Note: the PDK is modified. The flow below ran on IHP SG13G2 with a modified .lib file, in which the cells' delays, pin capacitances and power were randomly rescaled. The results are therefore not those of the original IHP SG13G2. The other PDK files (.lef, .gds, wire RC) are unchanged.

`src/rtl/fast_ring_thresholder.sv`:
```
// fast_ring_thresholder
// Classifies an N-pixel Bresenham ring against its centre pixel.
// Four ce-stallable stages:
//   S1 raw differences, S2 threshold subtract, S3 strict-positive masks and scores,
//   S4 circular arc detection with the masks and scores delayed alongside.
// The datapath is never gated by valid; out_valid tells consumers which outputs are meaningful.

module fast_ring_thresholder #(
  parameter int PIXEL_WIDTH = 8,
  parameter int RING_SIZE   = 16,
  parameter int ARC_LEN     = 9,
  parameter int DIFF_WIDTH  = PIXEL_WIDTH + 2
) (
  input  logic                              clk,
  input  logic                              rst,
  input  logic                              ce,
  input  logic                              in_valid,
  input  logic [RING_SIZE*PIXEL_WIDTH-1:0]  ring,
  input  logic [PIXEL_WIDTH-1:0]            center,
  input  logic [PIXEL_WIDTH-1:0]            thresh,
  output logic                              out_valid,
  output logic [RING_SIZE*DIFF_WIDTH-1:0]   bright_score,
  output logic [RING_SIZE*DIFF_WIDTH-1:0]   dark_score,
  output logic [RING_SIZE-1:0]              bright_mask,
  output logic [RING_SIZE-1:0]              dark_mask,
  output logic                              bright_corner,
  output logic                              dark_corner,
  output logic                              is_corner
);

  localparam int EXT = DIFF_WIDTH - PIXEL_WIDTH;

  // Zero-extended operands, interpreted as signed DIFF_WIDTH values
  logic signed [DIFF_WIDTH-1:0] ring_ext [RING_SIZE];
  logic signed [DIFF_WIDTH-1:0] center_ext;
  logic signed [DIFF_WIDTH-1:0] thresh_ext;

  // S1 registers
  logic                         valid_s1;
  logic signed [DIFF_WIDTH-1:0] thresh_s1;
  logic signed [DIFF_WIDTH-1:0] raw_bright_s1 [RING_SIZE];
  logic signed [DIFF_WIDTH-1:0] raw_dark_s1   [RING_SIZE];

  // S2 registers
  logic                         valid_s2;
  logic signed [DIFF_WIDTH-1:0] diff_bright_s2 [RING_SIZE];
  logic signed [DIFF_WIDTH-1:0] diff_dark_s2   [RING_SIZE];

  // S3 registers
  logic                            valid_s3;
  logic [RING_SIZE-1:0]            mask_bright_s3;
  logic [RING_SIZE-1:0]            mask_dark_s3;
  logic [RING_SIZE*DIFF_WIDTH-1:0] score_bright_s3;
  logic [RING_SIZE*DIFF_WIDTH-1:0] score_dark_s3;

  // True when the mask holds ARC_LEN consecutive ones, allowing wrap from N-1 to 0.
  // Doubling the mask turns every circular window into a plain slice.
  function automatic logic arc_hit(input logic [RING_SIZE-1:0] m);
    logic [2*RING_SIZE-1:0] dbl;
    logic                   hit;
    dbl = {m, m};
    hit = 1'b0;
    for (int s = 0; s < RING_SIZE; s++) begin
      if (&dbl[s +: ARC_LEN]) hit = 1'b1;
    end
    return hit;
  endfunction

  // Operand widening; the two extra bits keep every difference in range
  always_comb begin
    center_ext = $signed({{EXT{1'b0}}, center});
    thresh_ext = $signed({{EXT{1'b0}}, thresh});
    for (int i = 0; i < RING_SIZE; i++) begin
      ring_ext[i] = $signed({{EXT{1'b0}}, ring[i*PIXEL_WIDTH +: PIXEL_WIDTH]});
    end
  end

  // S1: raw bright/dark differences, threshold captured with its own sample
  always_ff @(posedge clk or posedge rst) begin
    if (rst) begin
      valid_s1  <= 1'b0;
      thresh_s1 <= '0;
      for (int i = 0; i < RING_SIZE; i++) begin
        raw_bright_s1[i] <= '0;
        raw_dark_s1[i]   <= '0;
      end
    end else if (ce) begin
      valid_s1  <= in_valid;
      thresh_s1 <= thresh_ext;
      for (int i = 0; i < RING_SIZE; i++) begin
        raw_bright_s1[i] <= ring_ext[i] - center_ext;
        raw_dark_s1[i]   <= center_ext - ring_ext[i];
      end
    end
  end

  // S2: subtract the sample's own threshold from both polarities
  always_ff @(posedge clk or posedge rst) begin
    if (rst) begin
      valid_s2 <= 1'b0;
      for (int i = 0; i < RING_SIZE; i++) begin
        diff_bright_s2[i] <= '0;
        diff_dark_s2[i]   <= '0;
      end
    end else if (ce) begin
      valid_s2 <= valid_s1;
      for (int i = 0; i < RING_SIZE; i++) begin
        diff_bright_s2[i] <= raw_bright_s1[i] - thresh_s1;
        diff_dark_s2[i]   <= raw_dark_s1[i] - thresh_s1;
      end
    end
  end

  // S3: strictly positive differences set the mask and pass through as scores
  always_ff @(posedge clk or posedge rst) begin
    if (rst) begin
      valid_s3        <= 1'b0;
      mask_bright_s3  <= '0;
      mask_dark_s3    <= '0;
      score_bright_s3 <= '0;
      score_dark_s3   <= '0;
    end else if (ce) begin
      valid_s3 <= valid_s2;
      for (int i = 0; i < RING_SIZE; i++) begin
        if (diff_bright_s2[i] > 0) begin
          mask_bright_s3[i]                          <= 1'b1;
          score_bright_s3[i*DIFF_WIDTH +: DIFF_WIDTH] <= diff_bright_s2[i];
        end else begin
          mask_bright_s3[i]                          <= 1'b0;
          score_bright_s3[i*DIFF_WIDTH +: DIFF_WIDTH] <= '0;
        end
        if (diff_dark_s2[i] > 0) begin
          mask_dark_s3[i]                          <= 1'b1;
          score_dark_s3[i*DIFF_WIDTH +: DIFF_WIDTH] <= diff_dark_s2[i];
        end else begin
          mask_dark_s3[i]                          <= 1'b0;
          score_dark_s3[i*DIFF_WIDTH +: DIFF_WIDTH] <= '0;
        end
      end
    end
  end

  // S4: arc decisions, with masks and scores delayed to line up with them
  always_ff @(posedge clk or posedge rst) begin
    if (rst) begin
      out_valid     <= 1'b0;
      bright_mask   <= '0;
      dark_mask     <= '0;
      bright_score  <= '0;
      dark_score    <= '0;
      bright_corner <= 1'b0;
      dark_corner   <= 1'b0;
      is_corner     <= 1'b0;
    end else if (ce) begin
      out_valid     <= valid_s3;
      bright_mask   <= mask_bright_s3;
      dark_mask     <= mask_dark_s3;
      bright_score  <= score_bright_s3;
      dark_score    <= score_dark_s3;
      bright_corner <= arc_hit(mask_bright_s3);
      dark_corner   <= arc_hit(mask_dark_s3);
      is_corner     <= arc_hit(mask_bright_s3) | arc_hit(mask_dark_s3);
    end
  end

endmodule

```
`config.mk`:
```
export PLATFORM = ihp-sg13g2
export DESIGN_NAME = fast_ring_thresholder
export DESIGN_NICKNAME = d
export VERILOG_FILES = /design/src/rtl/fast_ring_thresholder.sv
export SDC_FILE = /design/constraint.sdc
export NUM_CORES = 2
export LEC_CHECK = 0
export ABC_AREA = 0
export BUFFER_PORTS_ARGS = -buffer_cell sg13g2_buf_2
export CORE_MARGIN = 20
export CORE_UTILIZATION = 40
export CTS_CLUSTER_SIZE = 4
export DETAILED_ROUTE_END_ITERATION = 8
export LIB_FILES = /design/modified/sg13g2_stdcell_typ_1p20V_25C.lib
export SYNTH_ARGS = -nofsm -noshare
export SYNTH_HDL_FRONTEND = slang
export SYNTH_SLANG_ARGS = --single-unit
```
`constraint.sdc`:
```
create_clock -name clk -period 14.9 [get_ports clk]
set_input_delay 0.745 -clock clk [delete_from_list [all_inputs] [get_ports clk]]
set_output_delay 0.745 -clock clk [all_outputs]
set_load 0.01 [all_outputs]
```
`ihp-sg13g2_excerpts/config.mk`:
```
# From ihp-sg13g2/config.mk (excerpt)
# The design's config.mk overrides what is set with ?=.
export DONT_USE_CELLS += \
sg13g2_lgcp_1 \
sg13g2_sighold \
sg13g2_slgcp_1 \
sg13g2_dfrbp_2
export MIN_ROUTING_LAYER    ?= Metal2
export MAX_ROUTING_LAYER    ?= Metal5
```
`ihp-sg13g2_excerpts/tech.lef`:
```
# From ihp-sg13g2/lef/sg13g2_tech.lef (excerpt)
LAYER Metal1
  TYPE ROUTING ;
  DIRECTION HORIZONTAL ;
  PITCH 0.42 ;
  WIDTH 0.16 ;
END Metal1
LAYER Metal2
  TYPE ROUTING ;
  DIRECTION VERTICAL ;
  PITCH 0.48 ;
  WIDTH 0.20 ;
END Metal2
LAYER Metal3
  TYPE ROUTING ;
  DIRECTION HORIZONTAL ;
  PITCH 0.42 ;
  WIDTH 0.20 ;
END Metal3
LAYER Metal4
  TYPE ROUTING ;
  DIRECTION VERTICAL ;
  PITCH 0.48 ;
  WIDTH 0.20 ;
END Metal4
LAYER Metal5
  TYPE ROUTING ;
  DIRECTION HORIZONTAL ;
  PITCH 0.42 ;
  WIDTH 0.20 ;
END Metal5
# From ihp-sg13g2/lef/sg13g2_stdcell.lef (excerpt)
SITE CoreSite
  CLASS CORE ;
  SIZE 0.48 BY 3.78 ;
END CoreSite
```
`ihp-sg13g2_excerpts/setRC.tcl`:
```
# From ihp-sg13g2/setRC.tcl (excerpt)
# kohm/um and pF/um, for estimates until the routed wires are extracted.
set_layer_rc -layer Metal2 -resistance 2.53519E-03 -capacitance 1.69121E-04
set_layer_rc -layer Metal3 -resistance 1.54329E-03 -capacitance 1.82832E-04
set_layer_rc -layer Metal4 -resistance 6.31424E-04 -capacitance 1.66454E-04
set_layer_rc -layer Metal5 -resistance 6.84051E-04 -capacitance 8.57431E-05
set_wire_rc -signal -resistance 2.07259E-03 -capacitance 1.73072E-04
set_wire_rc -clock -resistance 2.48603E-03 -capacitance 1.44812E-04
```
`ihp-sg13g2_excerpts/modified/cells.lib`:
```
/* modified .lib (not the original values) */
/* An excerpt, not the whole library; the values are the modified ones that the flow read. It holds,
   for a selection of cell families, the type with the most total area after synthesis. Some cells
   of the worst setup path after synthesis are included. Some of that path's arcs have their delay
   table, with only the index points near the path's slews and loads. Of an arc's conditions, only
   those that set its delay on the path are kept. Further tables are examples, with their first few
   index points only. Other cells, attributes and tables are omitted. */
/* /design/modified/sg13g2_stdcell_typ_1p20V_25C.lib (modified) */
library (sg13g2_stdcell_typ_1p20V_25C) {
  delay_model : table_lookup;
  capacitive_load_unit (1,pf);
  leakage_power_unit : "1pW";
  time_unit : "1ns";
  voltage_unit : "1V";
  nom_voltage : 1.2;
  power_lut_template (POWER_7x7ds1) {
    variable_1 : input_transition_time;
    variable_2 : total_output_net_capacitance;
  }
  lu_table_template (TIMING_DELAY_7x7ds1) {
    variable_1 : input_net_transition;
    variable_2 : total_output_net_capacitance;
  }
  power_lut_template (passive_POWER_7x1ds1) {
    variable_1 : input_transition_time;
  }
  cell (sg13g2_a21oi_1) {
    area : 9.072;
    cell_leakage_power : 121.346;
    pin (Y) {
      direction : "output";
      function : "!((A1*A2)+B1)";
    }
    pin (A1) {
      direction : "input";
      capacitance : 0.00226044;
    }
    pin (A2) {
      direction : "input";
      capacitance : 0.00228712;
    }
    pin (B1) {
      direction : "input";
      capacitance : 0.00215872;
    }
  }
  cell (sg13g2_a221oi_1) {
    area : 14.5152;
    pin (Y) {
      direction : "output";
      function : "!((A1*A2)+(B1*B2)+C1)";
      timing () {
        related_pin : "B2";
        timing_sense : negative_unate;
        timing_type : combinational;
        when : "(A1 * !A2 * B1 * !C1)";
        cell_fall (TIMING_DELAY_7x7ds1) {
          index_1 ("0.0186, 0.0966");
          index_2 ("0.001, 0.0234");
          values ( \
            "0.0319275, 0.0925165", \
            "0.0512044, 0.116557" \
          );
        }
      }
    }
    pin (A1) {
      direction : "input";
      capacitance : 0.00222491;
    }
    pin (A2) {
      direction : "input";
      capacitance : 0.00225185;
    }
    pin (B1) {
      direction : "input";
      capacitance : 0.0021934;
    }
    pin (B2) {
      direction : "input";
      capacitance : 0.00226544;
    }
    pin (C1) {
      direction : "input";
      capacitance : 0.00214193;
    }
  }
  cell (sg13g2_and2_1) {
    area : 9.072;
    cell_leakage_power : 100.455;
    pin (X) {
      direction : "output";
      function : "(A*B)";
      timing () {
        related_pin : "A";
        timing_sense : positive_unate;
        timing_type : combinational;
        cell_rise (TIMING_DELAY_7x7ds1) {
          index_1 ("0.0186, 0.0966");
          index_2 ("0.001, 0.0234");
          values ( \
            "0.0384525, 0.0783476", \
            "0.0571226, 0.0975821" \
          );
        }
      }
    }
    pin (A) {
      direction : "input";
      capacitance : 0.00274596;
    }
    pin (B) {
      direction : "input";
      capacitance : 0.00273901;
    }
  }
  cell (sg13g2_buf_1) {
    area : 7.2576;
    cell_leakage_power : 66.1902;
    pin (X) {
      direction : "output";
      function : "A";
    }
    pin (A) {
      direction : "input";
      capacitance : 0.00239919;
    }
  }
  cell (sg13g2_buf_8) {
    area : 23.5872;
    pin (X) {
      direction : "output";
      function : "A";
      timing () {
        related_pin : "A";
        timing_sense : positive_unate;
        timing_type : combinational;
        cell_fall (TIMING_DELAY_7x7ds1) {
          index_1 ("0.0186, 0.0966");
          index_2 ("0.001, 0.1872");
          values ( \
            "0.0598888, 0.122155", \
            "0.0951881, 0.158603" \
          );
        }
      }
    }
    pin (A) {
      direction : "input";
      capacitance : 0.00907973;
    }
  }
  cell (sg13g2_dfrbpq_1) {
    area : 48.9888;
    cell_leakage_power : 536.042;
    pin (Q) {
      direction : "output";
      function : "IQ";
      timing () {
        related_pin : "CLK";
        timing_sense : non_unate;
        timing_type : rising_edge;
        cell_rise (TIMING_DELAY_7x7ds1) {
          index_1 ("0.0186, 0.0966");
          index_2 ("0.001, 0.0234");
          values ( \
            "0.110982, 0.157305", \
            "0.137657, 0.184388" \
          );
        }
      }
    }
    pin (CLK) {
      direction : "input";
      capacitance : 0.00227114;
      internal_power () {
        rise_power (passive_POWER_7x1ds1) {
          index_1 ("0.0186, 0.0966, 0.174");
          values ( \
            "0.00729089, 0.00703593, 0.00705335" \
          );
        }
      }
    }
    pin (D) {
      direction : "input";
      capacitance : 0.00116409;
    }
    pin (RESET_B) {
      direction : "input";
      capacitance : 0.00417106;
    }
    ff (IQ,IQN) {
      clear : "RESET_B'";
      clocked_on : "CLK";
      next_state : "D";
    }
  }
  cell (sg13g2_inv_1) {
    area : 5.4432;
    cell_leakage_power : 42.8422;
    pin (Y) {
      direction : "output";
      function : "!(A)";
      timing () {
        related_pin : "A";
        timing_sense : negative_unate;
        timing_type : combinational;
        cell_rise (TIMING_DELAY_7x7ds1) {
          index_1 ("0.0186, 0.0966, 0.174");
          index_2 ("0.001, 0.0234, 0.039");
          values ( \
            "0.0125445, 0.0517871, 0.0781636", \
            "0.0242984, 0.0777012, 0.105129", \
            "0.0301702, 0.0982283, 0.128855" \
          );
        }
      }
    }
    pin (A) {
      direction : "input";
      capacitance : 0.0026954;
    }
  }
  cell (sg13g2_mux2_1) {
    area : 18.144;
    cell_leakage_power : 172.437;
    pin (X) {
      direction : "output";
      function : "(!S*A0)+(S*A1)";
      timing () {
        related_pin : "A1";
        timing_sense : positive_unate;
        timing_type : combinational;
        cell_fall (TIMING_DELAY_7x7ds1) {
          index_1 ("0.0186, 0.0966, 0.174");
          index_2 ("0.001, 0.0234");
          values ( \
            "0.0911739, 0.161462", \
            "0.120955, 0.192171", \
            "0.143537, 0.216751" \
          );
        }
      }
      internal_power () {
        related_pin : "S";
        rise_power (POWER_7x7ds1) {
          index_1 ("0.0186, 0.0966");
          index_2 ("0.001, 0.0234");
          values ( \
            "0.00717065, 0.00747132", \
            "0.00709849, 0.00738392" \
          );
        }
      }
    }
    pin (A0) {
      direction : "input";
      capacitance : 0.00247469;
    }
    pin (A1) {
      direction : "input";
      capacitance : 0.0025673;
    }
    pin (S) {
      direction : "input";
      capacitance : 0.00449478;
    }
  }
  cell (sg13g2_nand2_1) {
    area : 7.2576;
    cell_leakage_power : 68.2463;
    pin (Y) {
      direction : "output";
      function : "!(A*B)";
    }
    pin (A) {
      direction : "input";
      capacitance : 0.00225103;
    }
    pin (B) {
      direction : "input";
      capacitance : 0.00232293;
    }
  }
  cell (sg13g2_nand4_1) {
    area : 10.8864;
    pin (Y) {
      direction : "output";
      function : "!(A*B*C*D)";
      timing () {
        related_pin : "D";
        timing_sense : negative_unate;
        timing_type : combinational;
        cell_fall (TIMING_DELAY_7x7ds1) {
          index_1 ("0.0186, 0.0966");
          index_2 ("0.001, 0.0234");
          values ( \
            "0.0688537, 0.216539", \
            "0.090299, 0.240688" \
          );
        }
      }
    }
    pin (A) {
      direction : "input";
      capacitance : 0.0022394;
    }
    pin (B) {
      direction : "input";
      capacitance : 0.00234807;
    }
    pin (C) {
      direction : "input";
      capacitance : 0.00236267;
    }
    pin (D) {
      direction : "input";
      capacitance : 0.00233949;
    }
  }
  cell (sg13g2_nor2_1) {
    area : 7.2576;
    cell_leakage_power : 94.5328;
    pin (Y) {
      direction : "output";
      function : "!(A+B)";
    }
    pin (A) {
      direction : "input";
      capacitance : 0.00270621;
    }
    pin (B) {
      direction : "input";
      capacitance : 0.00259796;
    }
  }
  cell (sg13g2_nor3_2) {
    area : 16.3296;
    pin (Y) {
      direction : "output";
      function : "!(A+B+C)";
      timing () {
        related_pin : "B";
        timing_sense : negative_unate;
        timing_type : combinational;
        cell_rise (TIMING_DELAY_7x7ds1) {
          index_1 ("0.0186, 0.0966");
          index_2 ("0.001, 0.0468");
          values ( \
            "0.0368776, 0.153555", \
            "0.0508689, 0.170138" \
          );
        }
      }
    }
    pin (A) {
      direction : "input";
      capacitance : 0.00512612;
    }
    pin (B) {
      direction : "input";
      capacitance : 0.0051191;
    }
    pin (C) {
      direction : "input";
      capacitance : 0.00495895;
    }
  }
  cell (sg13g2_o21ai_1) {
    area : 9.072;
    cell_leakage_power : 144.37;
    pin (Y) {
      direction : "output";
      function : "!((A1+A2)*B1)";
      timing () {
        related_pin : "A2";
        timing_sense : negative_unate;
        timing_type : combinational;
        cell_rise (TIMING_DELAY_7x7ds1) {
          index_1 ("0.0186, 0.0966, 0.174");
          index_2 ("0.001, 0.0234");
          values ( \
            "0.0456174, 0.168764", \
            "0.06856, 0.196554", \
            "0.0846628, 0.2237" \
          );
        }
      }
    }
    pin (A1) {
      direction : "input";
      capacitance : 0.00384357;
    }
    pin (A2) {
      direction : "input";
      capacitance : 0.00380828;
    }
    pin (B1) {
      direction : "input";
      capacitance : 0.00365898;
    }
  }
  cell (sg13g2_or3_1) {
    area : 12.7008;
    cell_leakage_power : 103.635;
    pin (X) {
      direction : "output";
      function : "(A+B+C)";
      timing () {
        related_pin : "A";
        timing_sense : positive_unate;
        timing_type : combinational;
        cell_rise (TIMING_DELAY_7x7ds1) {
          index_1 ("0.0186, 0.0966");
          index_2 ("0.001, 0.0234");
          values ( \
            "0.0432528, 0.088572", \
            "0.0706461, 0.11623" \
          );
        }
      }
    }
    pin (A) {
      direction : "input";
      capacitance : 0.00210133;
    }
    pin (B) {
      direction : "input";
      capacitance : 0.00204738;
    }
    pin (C) {
      direction : "input";
      capacitance : 0.00194649;
    }
  }
  cell (sg13g2_tielo) {
    area : 7.2576;
    cell_leakage_power : 59.5834;
    pin (L_LO) {
      direction : "output";
      function : "0";
    }
  }
  cell (sg13g2_xnor2_1) {
    area : 14.5152;
    cell_leakage_power : 122.703;
    pin (Y) {
      direction : "output";
      function : "!(A^B)";
      timing () {
        related_pin : "B";
        timing_sense : positive_unate;
        timing_type : combinational;
        when : "A";
        cell_fall (TIMING_DELAY_7x7ds1) {
          index_1 ("0.0186, 0.0966");
          index_2 ("0.001, 0.0234");
          values ( \
            "0.0611489, 0.138711", \
            "0.0883643, 0.167978" \
          );
        }
      }
      internal_power () {
        related_pin : "B";
        rise_power (POWER_7x7ds1) {
          index_1 ("0.0186, 0.0966, 0.174");
          index_2 ("0.001, 0.0234");
          values ( \
            "0.00739783, 0.00736709", \
            "0.00708425, 0.00723086", \
            "0.00708944, 0.00724383" \
          );
        }
      }
    }
    pin (A) {
      direction : "input";
      capacitance : 0.00483474;
    }
    pin (B) {
      direction : "input";
      capacitance : 0.00437595;
    }
  }
}
```
# results with the modified .lib
Use of the excerpt's cells after synthesis
Instances and area
  dfrbpq_1: number 1231, total area 60305.2 um^2
  mux2_1: number 531, total area 9634.5 um^2
  xnor2_1: number 512, total area 7431.8 um^2
  nand2_1: number 949, total area 6887.5 um^2
  o21ai_1: number 696, total area 6314.1 um^2
  nor2_1: number 603, total area 4376.3 um^2
  a21oi_1: number 461, total area 4182.2 um^2
  buf_1: number 484, total area 3512.7 um^2
  a221oi_1: number 87, total area 1262.8 um^2
  inv_1: number 190, total area 1034.2 um^2
  buf_8: number 34, total area 802.0 um^2
  and2_1: number 64, total area 580.6 um^2
  or3_1: number 29, total area 368.3 um^2
  nand4_1: number 18, total area 196.0 um^2
  nor3_2: number 3, total area 49.0 um^2
  tielo: number 1, total area 7.3 um^2
  types not in the excerpt (25): number 1392, total area 14606.4 um^2
  total: number 7285, total area 121550.8 um^2

Slew, load and delay along the worst setup path after synthesis
OpenSTA, ideal clock, no wires.
Start of the path
  path kind: input-to-reg
  input arrival: 0.7450 ns
Arcs
  buf_16: pins A to X, transitions fall to fall, input slew 0.0000 ns, output load 0.0370 pF, arc delay 0.0576 ns, arrival at the output 0.8026 ns
  buf_16: pins A to X, transitions fall to fall, input slew 0.0212 ns, output load 0.0323 pF, arc delay 0.0664 ns, arrival at the output 0.8690 ns
  nor2b_2: pins B_N to Y, transitions fall to fall, input slew 0.0210 ns, output load 0.0089 pF, arc delay 0.0465 ns, arrival at the output 0.9155 ns
  buf_8: pins A to X, transitions fall to fall, input slew 0.0181 ns, output load 0.0138 pF, arc delay 0.0639 ns, arrival at the output 0.9794 ns
  o21ai_1: pins A2 to Y, transitions fall to rise, input slew 0.0198 ns, output load 0.0051 pF, arc delay 0.0686 ns, arrival at the output 1.0480 ns
  a221oi_1: pins B2 to Y, transitions rise to fall, input slew 0.0677 ns, output load 0.0051 pF, arc delay 0.0558 ns, arrival at the output 1.1038 ns
  nor3_2: pins B to Y, transitions fall to rise, input slew 0.0498 ns, output load 0.0120 pF, arc delay 0.0706 ns, arrival at the output 1.1744 ns
  nand2b_1: pins A_N to Y, transitions rise to rise, input slew 0.0641 ns, output load 0.0024 pF, arc delay 0.0629 ns, arrival at the output 1.2373 ns
  nand4_1: pins D to Y, transitions rise to fall, input slew 0.0208 ns, output load 0.0066 pF, arc delay 0.1065 ns, arrival at the output 1.3438 ns
  xnor2_1: pins B to Y, transitions fall to fall, input slew 0.0925 ns, output load 0.0025 pF, arc delay 0.0924 ns, arrival at the output 1.4362 ns
  mux2_1: pins A1 to X, transitions fall to fall, input slew 0.0362 ns, output load 0.0012 pF, arc delay 0.0984 ns, arrival at the output 1.5346 ns
At the end point
  data arrival time: 1.5346 ns
  required time: 14.8142 ns
  setup slack: 13.2796 ns

# results with the modified .lib
==> results.txt <==
By area the synthesized netlist is led by sg13g2_dfrbpq_1 (50%), sg13g2_mux2_1 (7.9%), sg13g2_xnor2_1 (6.1%). The post-route DRC violation count is 0. The hold slack is 0.191 ns, and the largest net degree at the start of global routing is 17. The share of total power dissipated in combinational logic is 16.7%. Largest area contributor in the netlist: sg13g2_dfrbpq_1. The clock passes through at most 4 buffers.

The run gives 3540 uV as the worst voltage drop across the vdd grid. Measured along the x axis, the die boundary spans 591 microns. The initial cell density of the core is 40.2%. The via count of the first global-routing pass is 54632. By instance count, the cell type seen most on the critical path is sg13g2_buf_1. The detailed router finished its first iteration with 2755 violations. The logs give 8326 for the number of nets in the final layout and 0 ns for the total negative setup slack. The clock period could shrink to 2.76 ns. The average instance area after synthesis works out to 16.7 sq um. Walking the worst path, the cells encountered are buf_2, inv_1, buf_1, buf_1, buf_1, buf_1, buf_1, buf_1, buf_1, buf_1, buf_1, buf_1, buf_1. Net switching is 28.9% of the power. Leading cell type in the layout, fill and taps excluded: sg13g2_dfrbpq_1.

Hold repair after CTS inserted 0 buffers. The internal portion of the total power is 7270 uW. The clock skew came out at 0.0476 ns. The worst setup path is launched from an input pin.

The aggregate routed wire length is 305 mm, and the synthesized area is 122000 sq um. For this block, the via count after detailed routing is 52833. For the number of max-fanout violations in the final report, the log shows 1. The critical path in this run is classified as input pin to asynchronous set/reset pin.

The flow ran to the end, but the final reports show violations. The leakage dissipation came out at 11.0 uW. At the worst endpoint, the arrival time is 3.09 ns. TritonCTS created 389 clock buffers. The fraction of final layout cells with drive strength greater than 1 works out to 11.4%. The number of rows created at floorplan was 145. The tree is rooted in a sg13g2_buf_16. The port buffer count is 471, and the number of max-cap violations is 0. For this run, the top clock speed supported by timing is 0.362 GHz. The total power density per cell area is 71.7 nW/um^2, and the total count of hold-check failures in the final report is 0. The first global-routing pass estimated 436 mm of wire. The global-route usage over all layers came out at 10.9%. The die is 591 microns tall.

The logs give 0 for the max-slew violation count and 82.4% for the normalized max-slew margin. Number of instances in the synthesized netlist: 7285. The peak per-stage delay on the critical path was 0.22 ns. Detailed placement ended at an HPWL of 248 mm. After layout, the worst path uses 18.5% of the clock period. After routing the design area is 143000 sq um. Setup repair after global routing left no endpoint under its margin.

The worst setup path is captured at an asynchronous set/reset pin. The checks that failed: max-fanout violations. The logs give 504 for the count of pins on the block boundary and 5 for the number of iterations in the first detailed-routing pass. The tools report the number of tapcells as 0. The run gives 1 as the total number of yosys warnings. Data on the critical path is required at its endpoint by 15.23 ns. Dividing the detail-routed via count by the number of cells gives 6.45. The die area was 350000 sq um. The slew of the pin with the lowest slew margin works out to 0.441 ns. The largest individual stage delay along the critical path comes from the cell sg13g2_buf_1. The logs give 42.2% for the share of total power in sequential cells and 0.46 ns for the clock latency on the worst-skew pair. The share of the Yosys chip area taken by registers is 49.6%. The global route total overflow is 0, and the total chip power is 10200 uW. The post-cts repair resize count is 0. The clock net sink count was 1231; the number of different library cells in the post-synthesis netlist was 41. Among all flip-flop cells after synthesis, the most frequent one is sg13g2_dfrbpq_1.

The share of total power dissipated in the clock network is 41.1%. For the standard cell core area, the log shows 302000 sq um. The synthesized design devotes to its leading area cell type 49.6% of total area. For the count of fill cells added during filler insertion, the log shows 16948.

The count of state elements after synthesis is 1231. Of all nets on the critical path, the largest fanout is 8. In the layout the commonest cells are sg13g2_dfrbpq_1 (1231), sg13g2_nand2_1 (949), sg13g2_buf_1 (730). The post-CTS clock slew at the launch and capture registers of the worst setup and hold paths works out to 0.02 ns. The H-tree was split into 6 levels. Routed wirelength normalized by instance count: 37.2 microns. The detail route stage leaves a number of antenna-violating nets equal to 0.

The area growth from synthesis to layout came out at 17.5%. TritonCTS built the clock tree. The analysis attributes to net switching a power of 2950 uW. The number of antenna violations at the first check in global routing is 34.

At the end of routability-driven placement, the weighted congestion stood at 0.562. The path class of the tightest hold or removal check is flip-flop to flip-flop. The run gives 0 as the number of post-CTS setup repair buffers. For the count of final setup violators, the log shows 0. The tools report the cell area after placement as 125000 sq um.
[power groups by stage]
| stage | combinational (uW) | sequential [uW] | clock, uW |
|---|---|---|---|
| 6_report | 1710 | 4320 | 4210 |
| 5_1_grt | 1910 | 4400 | 4350 |
| 4_1_cts | 1710 | 4320 | 4200 |
| 3_5_place_dp | 1700 | 4330 | 0 |
| 3_3_place_gp | 1660 | 4310 | 0 |
| 2_1_floorplan | 1120 | 4180 | 0 |
[cell type report]
cell class	instances	area, sq um	area share [%]
timing repair buffer	1200	9560	6.70
sequential	1231	60300	42.2
clock buffer	402	18200	12.7
antenna	3	16.3	0.0114
inverter	196	1100	0.770
tie	32	232	0.163
multi-input combinational	5128	53400	37.4
[cells in the mapped netlist (3+ instances only)]
library cell and n:
sg13g2_a21o_1 46, sg13g2_a21oi_1 461, sg13g2_a21oi_2 22, sg13g2_a221oi_1 87, sg13g2_a22oi_1 34, sg13g2_and2_1 64, sg13g2_and3_1 15, sg13g2_buf_1 484
sg13g2_buf_16 5, sg13g2_buf_2 146, sg13g2_buf_4 60, sg13g2_buf_8 34, sg13g2_dfrbpq_1 1231, sg13g2_inv_1 190, sg13g2_inv_4 3, sg13g2_mux2_1 531
sg13g2_nand2_1 949, sg13g2_nand2b_1 248, sg13g2_nand2b_2 9, sg13g2_nand3_1 105, sg13g2_nand3b_1 16, sg13g2_nand4_1 18, sg13g2_nor2_1 603, sg13g2_nor2_2 6
sg13g2_nor2b_1 273, sg13g2_nor2b_2 9, sg13g2_nor3_1 124, sg13g2_nor3_2 3, sg13g2_nor4_1 131, sg13g2_o21ai_1 696, sg13g2_or2_1 14, sg13g2_or3_1 29
sg13g2_xnor2_1 512, sg13g2_xor2_1 116
[worst max-delay path: cells and delay by family]
family,cells,cell delay (ns)
buffers and inverters,13,2.34
[registers in the layout, indices dropped and copies added, names as in the netlist]
register,count
score_dark_s3,144
valid_s2,1
diff_bright_s2,160
valid_s3,1
mask_bright_s3,16
raw_bright_s1,144
diff_dark_s2,144
dark_mask,16
bright_corner,1
raw_dark_s1,128
bright_score,144
thresh_s1,8
dark_corner,1
mask_dark_s3,16
dark_score,144
is_corner,1
out_valid,1
valid_s1,1
score_bright_s3,144
bright_mask,16
[layer usage]
metal / wire length (microns) / track usage (%)
Metal2: 129000 / 21.2
Metal3: 168000 / 22.1
Metal4: 6560 / 0.0784
Metal5: 1040 / 0.0402
[metrics by stage]
step | setup slack, ns | instances | utilization [%]
after floorplan | 4.16 | 7316 | -
after global placement | 11.72 | 7787 | 41.3
after detailed placement | 11.66 | 7787 | 41.3
after CTS | 12.20 | 8189 | 47.3
after global routing | 12.13 | 8189 | 47.3
final | 12.14 | 8192 | 47.3
[final timing paths]
kind | from | end | slack, ns | depth (start not counted)
setup / recovery | rst | score_dark_s3[33]$_DFFE_PP0P_ | 12.14 | 13
hold / removal | raw_dark_s1[137]$_DFFE_PP0P_ | raw_dark_s1[137]$_DFFE_PP0P_ | 0.19 | 2
setup reg to reg | thresh_s1[3]$_DFFE_PP0P_ | diff_dark_s2[119]$_DFFE_PP0P_ | 12.91 | 12
hold reg to reg | raw_dark_s1[137]$_DFFE_PP0P_ | raw_dark_s1[137]$_DFFE_PP0P_ | 0.19 | 2
max in group clk | ce | diff_bright_s2[16]$_DFFE_PP0P_ | 12.23 | 15
min in group asynchronous | rst | dark_score[122]$_DFFE_PP0P_ | 0.53 | 2
[cells by family (layout without fill, tap and decap cells)]
kind of cell | Yosys count | after routing | synth area share, %
and+or+nand+nor | 2623 | 2623 | 17.8
AOI/OAI and AO/OA | 1346 | 1346 | 10.7
DFF | 1231 | 1231 | 49.6
buffers and inverters | 925 | 1798 | 6.45
xor gates and xnor gates | 628 | 628 | 7.50
muxes | 531 | 531 | 7.93
other | 1 | 35 | 0.00597
Power figures use the tool's default switching activity.
